$ cat src/rtl/mc_ctrl_pkg.sv
// Shared definitions for the multicycle MIPS main control FSM: state encoding,
// opcode constants, ALU operation codes and datapath mux select encodings.
package mc_ctrl_pkg;

    typedef enum logic [3:0] {
        StStart   = 4'd0,
        StFetch   = 4'd1,
        StDecode  = 4'd2,
        StMemAddr = 4'd3,
        StMemRd   = 4'd4,
        StMemWb   = 4'd5,
        StMemWr   = 4'd6,
        StExec    = 4'd7,
        StRWb     = 4'd8,
        StBranch  = 4'd9,
        StJump    = 4'd10,
        StAddiEx  = 4'd11,
        StAddiWb  = 4'd12
    } state_e;

    localparam logic [5:0] OP_RTYPE = 6'b000000;
    localparam logic [5:0] OP_LW    = 6'b100011;
    localparam logic [5:0] OP_SW    = 6'b101011;
    localparam logic [5:0] OP_BEQ   = 6'b000100;
    localparam logic [5:0] OP_J     = 6'b000010;
    localparam logic [5:0] OP_ADDI  = 6'b001000;

    localparam logic [1:0] ALUOP_ADD   = 2'b00;
    localparam logic [1:0] ALUOP_SUB   = 2'b01;
    localparam logic [1:0] ALUOP_FUNCT = 2'b10;

    localparam logic [1:0] PC_SRC_ALU    = 2'b00;
    localparam logic [1:0] PC_SRC_ALUOUT = 2'b01;
    localparam logic [1:0] PC_SRC_JUMP   = 2'b10;

    localparam logic [1:0] ALUB_REG    = 2'b00;
    localparam logic [1:0] ALUB_FOUR   = 2'b01;
    localparam logic [1:0] ALUB_IMM    = 2'b10;
    localparam logic [1:0] ALUB_IMM_SH = 2'b11;

    // State following DECODE; unsupported opcodes fall back to FETCH (nop).
    function automatic state_e decode_next(input logic [5:0] op);
        state_e nxt;
        case (op)
            OP_RTYPE:     nxt = StExec;
            OP_LW, OP_SW: nxt = StMemAddr;
            OP_BEQ:       nxt = StBranch;
            OP_J:         nxt = StJump;
            OP_ADDI:      nxt = StAddiEx;
            default:      nxt = StFetch;
        endcase
        return nxt;
    endfunction

endpackage

$ cat src/rtl/mc_ctrl_perf.sv
// Performance counters for the main control FSM: free-running cycle count and
// completed-instruction count. Only instantiated when MC_CTRL_PERF_EN is defined.
module mc_ctrl_perf (
    input  logic        clk_i,
    input  logic        reset_i,
    input  logic        fetch_entry_i,
    output logic [31:0] cycle_cnt_o,
    output logic [31:0] instr_cnt_o
);

    logic [31:0] cycle_cnt_q, instr_cnt_q;

    // Both counters wrap naturally modulo 2^32.
    always_ff @(posedge clk_i or posedge reset_i) begin
        if (reset_i) begin
            cycle_cnt_q <= '0;
            instr_cnt_q <= '0;
        end else begin
            cycle_cnt_q <= cycle_cnt_q + 32'd1;
            if (fetch_entry_i) begin
                instr_cnt_q <= instr_cnt_q + 32'd1;
            end
        end
    end

    assign cycle_cnt_o = cycle_cnt_q;
    assign instr_cnt_o = instr_cnt_q;

endmodule

$ cat src/rtl/mc_ctrl_fsm.sv
// Main control FSM for the multicycle MIPS datapath. Sequences fetch, decode,
// execute, memory and writeback, stalling on mem_ready in the memory states.
// Optional performance counters are enabled by defining MC_CTRL_PERF_EN.
module mc_ctrl_fsm
    import mc_ctrl_pkg::*;
(
    input  logic        clk,
    input  logic        reset,
    input  logic [5:0]  opcode,
    input  logic        zero,
    input  logic        mem_ready,
    output logic        mem_read,
    output logic        mem_write,
    output logic        iord,
    output logic        ir_write,
    output logic        pc_write,
    output logic        pc_write_cond,
    output logic [1:0]  pc_source,
    output logic        alu_src_a,
    output logic [1:0]  alu_src_b,
    output logic        ALUOP1,
    output logic        ALUOP0,
    output logic        reg_dst,
    output logic        mem_to_reg,
    output logic        reg_write,
    output logic        illegal_op
`ifdef MC_CTRL_PERF_EN
    ,
    output logic [31:0] cycle_cnt,
    output logic [31:0] instr_cnt
`endif
);

    state_e     state_q, state_d;
    logic       illegal_q, illegal_d;
    logic       is_sw_q, is_sw_d;
    logic [1:0] aluop;

    // Branch qualification by zero happens in the datapath via pc_write_cond.
    logic unused_zero;
    assign unused_zero = zero;

    // State, sticky illegal flag and latched lw/sw selection.
    always_ff @(posedge clk or posedge reset) begin
        if (reset) begin
            state_q   <= StStart;
            illegal_q <= 1'b0;
            is_sw_q   <= 1'b0;
        end else begin
            state_q   <= state_d;
            illegal_q <= illegal_d;
            is_sw_q   <= is_sw_d;
        end
    end

    // Next-state logic; opcode is only looked at in DECODE, so lw/sw is latched there.
    always_comb begin
        state_d   = state_q;
        illegal_d = illegal_q;
        is_sw_d   = is_sw_q;
        unique case (state_q)
            StStart:   state_d = StFetch;
            StFetch:   if (mem_ready) state_d = StDecode;
            StDecode: begin
                state_d = decode_next(opcode);
                is_sw_d = (opcode == OP_SW);
                if (decode_next(opcode) == StFetch) illegal_d = 1'b1;
            end
            StMemAddr: state_d = is_sw_q ? StMemWr : StMemRd;
            StMemRd:   if (mem_ready) state_d = StMemWb;
            StMemWb:   state_d = StFetch;
            StMemWr:   if (mem_ready) state_d = StFetch;
            StExec:    state_d = StRWb;
            StRWb:     state_d = StFetch;
            StBranch:  state_d = StFetch;
            StJump:    state_d = StFetch;
            StAddiEx:  state_d = StAddiWb;
            StAddiWb:  state_d = StFetch;
            default:   state_d = StStart;
        endcase
    end

    // Output decode from the state register; ir_write/pc_write in FETCH gate on mem_ready.
    always_comb begin
        mem_read      = 1'b0;
        mem_write     = 1'b0;
        iord          = 1'b0;
        ir_write      = 1'b0;
        pc_write      = 1'b0;
        pc_write_cond = 1'b0;
        pc_source     = PC_SRC_ALU;
        alu_src_a     = 1'b0;
        alu_src_b     = ALUB_REG;
        aluop         = ALUOP_ADD;
        reg_dst       = 1'b0;
        mem_to_reg    = 1'b0;
        reg_write     = 1'b0;
        unique case (state_q)
            StFetch: begin
                mem_read  = 1'b1;
                alu_src_b = ALUB_FOUR;
                ir_write  = mem_ready;
                pc_write  = mem_ready;
            end
            StDecode: begin
                alu_src_b = ALUB_IMM_SH;
            end
            StMemAddr, StAddiEx: begin
                alu_src_a = 1'b1;
                alu_src_b = ALUB_IMM;
            end
            StMemRd: begin
                mem_read = 1'b1;
                iord     = 1'b1;
            end
            StMemWb: begin
                reg_write  = 1'b1;
                mem_to_reg = 1'b1;
            end
            StMemWr: begin
                mem_write = 1'b1;
                iord      = 1'b1;
            end
            StExec: begin
                alu_src_a = 1'b1;
                aluop     = ALUOP_FUNCT;
            end
            StRWb: begin
                reg_write = 1'b1;
                reg_dst   = 1'b1;
            end
            StBranch: begin
                alu_src_a     = 1'b1;
                aluop         = ALUOP_SUB;
                pc_write_cond = 1'b1;
                pc_source     = PC_SRC_ALUOUT;
            end
            StJump: begin
                pc_write  = 1'b1;
                pc_source = PC_SRC_JUMP;
            end
            StAddiWb: begin
                reg_write = 1'b1;
            end
            default: ;
        endcase
    end

    assign ALUOP1     = aluop[1];
    assign ALUOP0     = aluop[0];
    assign illegal_op = illegal_q;

`ifdef MC_CTRL_PERF_EN
    // An instruction completes on entry to FETCH from anything but START.
    logic fetch_entry;
    assign fetch_entry = (state_d == StFetch) && (state_q != StFetch) && (state_q != StStart);

    mc_ctrl_perf u_perf (
        .clk_i         (clk),
        .reset_i       (reset),
        .fetch_entry_i (fetch_entry),
        .cycle_cnt_o   (cycle_cnt),
        .instr_cnt_o   (instr_cnt)
    );
`else
    // Counters absent in this build.
`endif

endmodule

$ cat config.mk
export PLATFORM = ihp-sg13g2
export DESIGN_NAME = mc_ctrl_fsm
export DESIGN_NICKNAME = d
export VERILOG_FILES = /design/src/rtl/mc_ctrl_pkg.sv /design/src/rtl/mc_ctrl_perf.sv /design/src/rtl/mc_ctrl_fsm.sv
export SDC_FILE = /design/constraint.sdc
export NUM_CORES = 1
export LEC_CHECK = 0
export ABC_AREA = 1
export BUFFER_PORTS_ARGS = -buffer_cell sg13g2_buf_2
export CORE_AREA = 24 24 87 90
export DETAILED_ROUTE_END_ITERATION = 8
export DIE_AREA = 0 0 111 114
export GPL_TIMING_DRIVEN = 1
export PLACE_DENSITY = 0.45
export SLEW_MARGIN = 10
export SYNTH_ARGS = -nofsm -noshare
export SYNTH_HDL_FRONTEND = slang
export SYNTH_SLANG_ARGS = --single-unit
$ cat constraint.sdc
create_clock -name clk -period 1.3 [get_ports clk]
set_input_delay 0.195 -clock clk [delete_from_list [all_inputs] [get_ports clk]]
set_output_delay 0.195 -clock clk [all_outputs]
set_load 0.05 [all_outputs]
==> flow_summary_export.csv, run 1 <==
group,metric,value,unit
status,status,"completed",
floorplan,pin_count,27,
layout,final_nets,131,
timing,drv_slew,0,
global_route,grt_pass1_wl,3.895,mm
global_route,grt_max_degree,7,
clocking,cts-buffers-inserted,3,
floorplan,die-area,12650,um^2
synthesis,synth_xor_area_frac,0,
synthesis,synth.distinct_cells,18,
timing,holdWs,0.2792,ns
setup_path,slowest_stage,"dfrbpq_1",
synthesis,synth-seq-area-share,0.3057,
timing,final_min_period_over_clock_period,0.9150,
route,drc,0,
floorplan,initial_utilization,0.2529,
route,firstDrtPassIters,6,
timing,finalSetupViolations,0,
setup_path,cp.arrival,0.99,ns
global_route,globalRoute.totalOverflow,0,
timing,hold_viol_final,0,
placed_design,place_congestion,0.5355,
layout,n_antenna_cell,0,
setup_path,cp-start-kind,"flip-flop",
route,routed_wl,2.420,mm
clocking,clk_latency,0.14,ns
placed_design,place_inst,116,
route,drt_iter0_markers,20,
setup_path,path_buf_inv,2,
layout,drive_gt1_frac,0.2857,
clocking,cts-root-buf,"buf_2",
synthesis,netlist_instances,93,
timing,min_period,1.189,ns
route,vias,629,
synthesis,synth-compound-area-share,0.09811,
setup_path,cp.required,1.11,ns
clocking,cts_buffer_depth,2,
route,ant_nets,0,
timing,finalSetupTns,0,ns
pwr,cellPowerDensity,971.1,nW/um^2
pwr,p_leak,163.4,nW
setup_path,max_stage_delay,0.22,ns
synthesis,synthMuxAreaShare,0,
clocking,cts_tree,"built",
layout,areaGrowthSynthToFinish,26.04,%
timing,finClkSkew,0.002178,ns
global_route,grt_pass1_vias,667,
floorplan,row_count,16,
setup_path,crit_family,"simple AND/OR/NAND/NOR gates",
setup_path,reg2regPathDepth,7,
synthesis,yosysTopAreaCell,"dfrbpq_1",
timing,fanout_violations,0,
floorplan,taps,0,
synthesis,syn_nets,103,
layout,fin_cells,119,
clocking,h-tree-depth,1,
setup_path,critPathMaxFanout,5,
route,vias_per_cell,5.286,
floorplan,core_area,3803,um^2
placed_design,portBuffers,25,
setup_path,critical_path_depth,6,
global_route,grtUsageTotal,0.02786,
placed_design,post-dp-hpwl,2.140,mm
synthesis,yosys_warnings,1,
synthesis,synth_area_leaders,"dfrbpq_1, nand2_1, nor2_1",
synthesis,ys_seq_elements,6,
synthesis,yosys.area_share.simple,0.4774,
clocking,cts_hold_buf,0,
clocking,clock-sinks,6,
route,avgRoutedWirePerCell,20.34,um
job,max_cap_violations,0,
worst_hold_path,hold_path.class,"in -> reg",
timing,relSlewSlack,0.9162,
setup_path,end_kind,"output pin",
setup_path,worstPathCellList,"inv_1 -> nor2_1 -> nand2_2 -> nor2b_1 -> or2_1 -> buf_2",
floorplan,die_w,111,um
global_route,antenna_found_initial,0,
timing,fmaxAchievable,840.7,MHz
synthesis,yosysTopAreaCellShare,0.3057,
setup_path,criticalPathCategory,"reg -> out",
floorplan,die_h,114,um
clocking,cts.clk_slew.worst_paths,0.04,ns
timing,rsz0062_at_grt,"no",
synthesis,syn_avg_cell_area,10.34,um^2
timing,worst_pin_slew,0.2100,ns
synthesis,synth_comb_area_leader,"simple AND/OR/NAND/NOR gates",
synthesis,syn-cell-area,961.6,um^2
worst_hold_path,min_path_cells,4,
pwr,vdd_ir_drop_max,4893,uV
## sequential cells by signal, summed over array words and instances, names as in the netlist
| signal | count |
|---|---|
| state_q | 4 |
| is_sw_q | 1 |
| illegal_op | 1 |
## logic make-up after synthesis
family	count (synthesis)
and+or+nand+nor	58
AOI/OAI and AO/OA	9
buffers and inverters	20
DFF	6
## final cells by class
class | instances | area [um^2]
repair buffers | 25 | 226.8
flip-flops and latches | 6 | 293.9
inverters | 18 | 99.79
clock buffers | 3 | 27.22
multi-input cells | 67 | 564.3
fillers | 281 | 2591
## worst paths after layout
check / startpoint / endpoint / slack (ns)
min reg2reg: illegal_op / illegal_op / 0.29
max reg2reg: state_q[2] / state_q[2] / 0.34
min: mem_ready / state_q[2] / 0.28
max: state_q[0] / pc_write / 0.11
min in group asynchronous: reset / state_q[1] / 0.38
max in group asynchronous: reset / state_q[0] / 0.90
## cell usage after synthesis (all sizes together)
cell type / n
nand2: 25
inv: 18
nor2: 17
dfrbpq: 6
nand3: 6
a21oi: 5
nor3: 4
nor2b: 3
a21o: 2
buf: 2
o21ai: 2
nand2b: 1
nand4: 1
or2: 1
## what timing repair did
| action | in CTS | in global routing |
|---|---|---|
| setup buffers | 0 | 0 |
| endpoints found under the setup margin | 0 | 1 |
| hold endpoints to repair | 0 | 0 |
| gates resized for setup | 0 | 1 |
## cells in the final DEF, fill, tap and decap left out
cell	netlist	layout
a21o_1	2	2
a21oi_1	4	4
a21oi_2	1	1
buf_2	0	28
dfrbpq_1	6	6
inv_1	17	17
inv_2	1	1
nand2_1	24	24
nand2_2	1	1
nand2b_1	1	1
nand3_1	6	6
nand4_1	1	1
nor2_1	16	15
nor2_2	1	2
nor2b_1	3	3
nor3_1	4	3
nor3_2	0	1
o21ai_1	2	2
or2_1	1	1
## tightest hold or removal path: stages
cell     delay, ns
buf_2         0.06
a21oi_2       0.04
nand2_1       0.04
nand2_1       0.04
## where the power goes
part	switching, W	internal [W]
combinational	0.000529	0.000201
clock	0.0000399	0.0000452
sequential	0.0000389	0.000323
total	0.000607	0.000569
## layer usage
layer	track usage	vias up	wire length, um
Metal2	0.06595	282	1140
Metal5	0	-	0
Metal4	0	0	19
Metal3	0.04774	6	1261
Metal1	-	341	-
## per-stage QoR
step	area, um^2	setup slack (ns)	power [W]	util
global placement	1181	0.2596	0.001106	0.3106
floorplan	968.9	0.01174	0.0008974	-
CTS	1208	0.08785	0.001193	0.3177
global route	1212	0.003993	0.001272	0.3187
detailed placement	1181	0.2583	0.001103	0.3106
finish	1212	0.1105	0.001177	0.3187
Power figures use the tool's default switching activity.
==> run 2: changes to the inputs <==
--- a/config.mk
+++ b/config.mk
@@ -11,6 +11,7 @@
 export DETAILED_ROUTE_END_ITERATION = 8
 export DIE_AREA = 0 0 111 114
 export GPL_TIMING_DRIVEN = 1
+export MAX_ROUTING_LAYER = Metal4
 export PLACE_DENSITY = 0.45
 export SLEW_MARGIN = 10
 export SYNTH_ARGS = -nofsm -noshare
==> flow_summary_export.csv, run 2 (synthesis results as in run 1) <==
group,metric,value,unit
setup_path,worstPathCellList,"inv_1 -> nor2_1 -> nand2_2 -> nor2b_1 -> or2_1 -> buf_2",
route,drt_iter0_markers,17,
route,top_layer,"Metal4",
route,firstDrtPassIters,6,
placed_design,post-dp-hpwl,2.140,mm
clocking,cts_setup_buffers,0,
floorplan,die_h,114,um
route,wl_metal2,1.136,mm
floorplan,initial_utilization,0.2529,
floorplan,taps,0,
pwr,p_leak,163.4,nW
setup_path,slowest_stage,"dfrbpq_1",
clocking,ctsResizeCount,0,
global_route,grt_pass1_vias,674,
timing,finalSetupViolations,0,
setup_path,r2r_slack,0.34,ns
clocking,cts_tree,"built",
worst_hold_path,holdCritStartpoint,"mem_ready",
clocking,clock-sinks,6,
setup_path,reg2regPathDepth,7,
setup_path,end_kind,"output pin",
placed_design,portBuffers,25,
route,ant_nets,0,
timing,hold_viol_final,0,
floorplan,die-area,12650,um^2
global_route,globalRoute.totalOverflow,0,
global_route,grt_pass1_wl,3.888,mm
timing,min_period,1.185,ns
layout,final_nets,131,
route,drc,0,
layout,mostFrequentLayoutCell,"buf_2",
clocking,cts_buffer_depth,2,
timing,fin_ws,0.1150,ns
clocking,h-tree-depth,1,
route,dr_wl_metal4,22,um
floorplan,row_count,16,
layout,largest-register,"state_q",
timing,final_min_period_over_clock_period,0.9115,
clocking,cts_hold_buf,0,
timing,fanout_violations,0,
floorplan,core_area,3803,um^2
pwr,power,0.001177,W
layout,fill_cells,281,
worst_hold_path,hold_path.class,"in -> reg",
job,max_cap_violations,0,
layout,areaGrowthSynthToFinish,26.04,%
route,wl_metal3,1.251,mm
layout,drive_gt1_frac,0.2857,
placed_design,pre_cts_slack,0.2583,ns
timing,finalSetupTns,0,ns
floorplan,die_w,111,um
layout,n_antenna_cell,0,
pwr,vdd_ir_drop_max,4891,uV
clocking,clk_latency,0.14,ns
setup_path,r2r_start,"state_q[2]",
pwr,cellPowerDensity,971.0,nW/um^2
layout,largest_reg_flops,4,
route,vias,631,
timing,drv_slew,0,
clocking,cts-buffers-inserted,3,
global_route,grtUsageTotal,0.03894,
route,avgRoutedWirePerCell,20.25,um
floorplan,pin_count,27,
route,vias_per_cell,5.303,
setup_path,r2r-end,"state_q[2]",
global_route,antenna_found_initial,0,
setup_path,max_stage_delay,0.22,ns
clocking,cts.clk_slew.worst_paths,0.04,ns
timing,fmaxAchievable,843.9,MHz
timing,worst_pin_slew,0.2098,ns
setup_path,cp.arrival,0.99,ns
setup_path,critPathMaxFanout,5,
clocking,cts-root-buf,"buf_2",
timing,finClkSkew,0.002517,ns
worst_hold_path,min_path_cells,4,
status,status,"completed",
timing,rsz0062_at_grt,"no",
placed_design,place_congestion,0.6649,
worst_hold_path,hold_path_end,"state_q[2]",
setup_path,crit_family,"simple AND/OR/NAND/NOR gates",
setup_path,cp-start-kind,"flip-flop",
setup_path,path_buf_inv,2,
setup_path,criticalPathCategory,"reg -> out",
timing,relSlewSlack,0.9163,
route,routed_wl,2.410,mm
placed_design,placed_cell_area,1181,um^2
layout,final_util,0.3187,
global_route,grt_max_degree,7,
setup_path,cp.required,1.11,ns
layout,layout_common_cells,"buf_2, nand2_1, inv_1, nor2_1",
layout,design_area,1212,um^2
==> run 2: power breakdown <==
| group | switching (W) | internal (W) |
|---|---|---|
| Sequential | 0.0000390 | 0.000323 |
| Clock | 0.0000399 | 0.0000452 |
| Combinational | 0.000528 | 0.000201 |
| Total | 0.000607 | 0.000569 |
==> run 2: how the worst max path moves through the flow <==
stage / end / startpoint / cells past startpoint
after floorplan: pc_write / state_q[0] / 5
after global placement: alu_src_a / state_q[0] / 7
after detailed placement: alu_src_a / state_q[0] / 7
after CTS: alu_src_a / state_q[0] / 7
after global routing: pc_write / state_q[0] / 6
final: pc_write / state_q[0] / 6
==> run 2: cell type report <==
type                       count  area, um^2  area share
inverter                      18       99.79     0.08234
timing repair buffer          25       226.8      0.1871
multi-input combinational     67       564.3      0.4656
sequential                     6       293.9      0.2425
clock buffer                   3       27.22     0.02246
==> run 2: layer usage <==
layer / global-route usage / up-vias
Metal1: - / 341
Metal3: 0.04774 / 8
Metal2: 0.06595 / 282
Metal4: 0 / 0
Metal5: - / -
==> run 2: worst register-to-register path: cells and delay by family (launching register included) <==
family,cells,stage delay (ns)
flops,1,0.22
buf+inv,1,0.09
simple gates,6,0.55
==> run 2: metrics by stage <==
| step | hold slack, ns | std cells |
|---|---|---|
| floorplan | 0.2913 | 93 |
| global placement | 0.2762 | 116 |
| detailed placement | 0.2850 | 116 |
| CTS | 0.2758 | 119 |
| global route | 0.2869 | 119 |
| finish | 0.2800 | 119 |
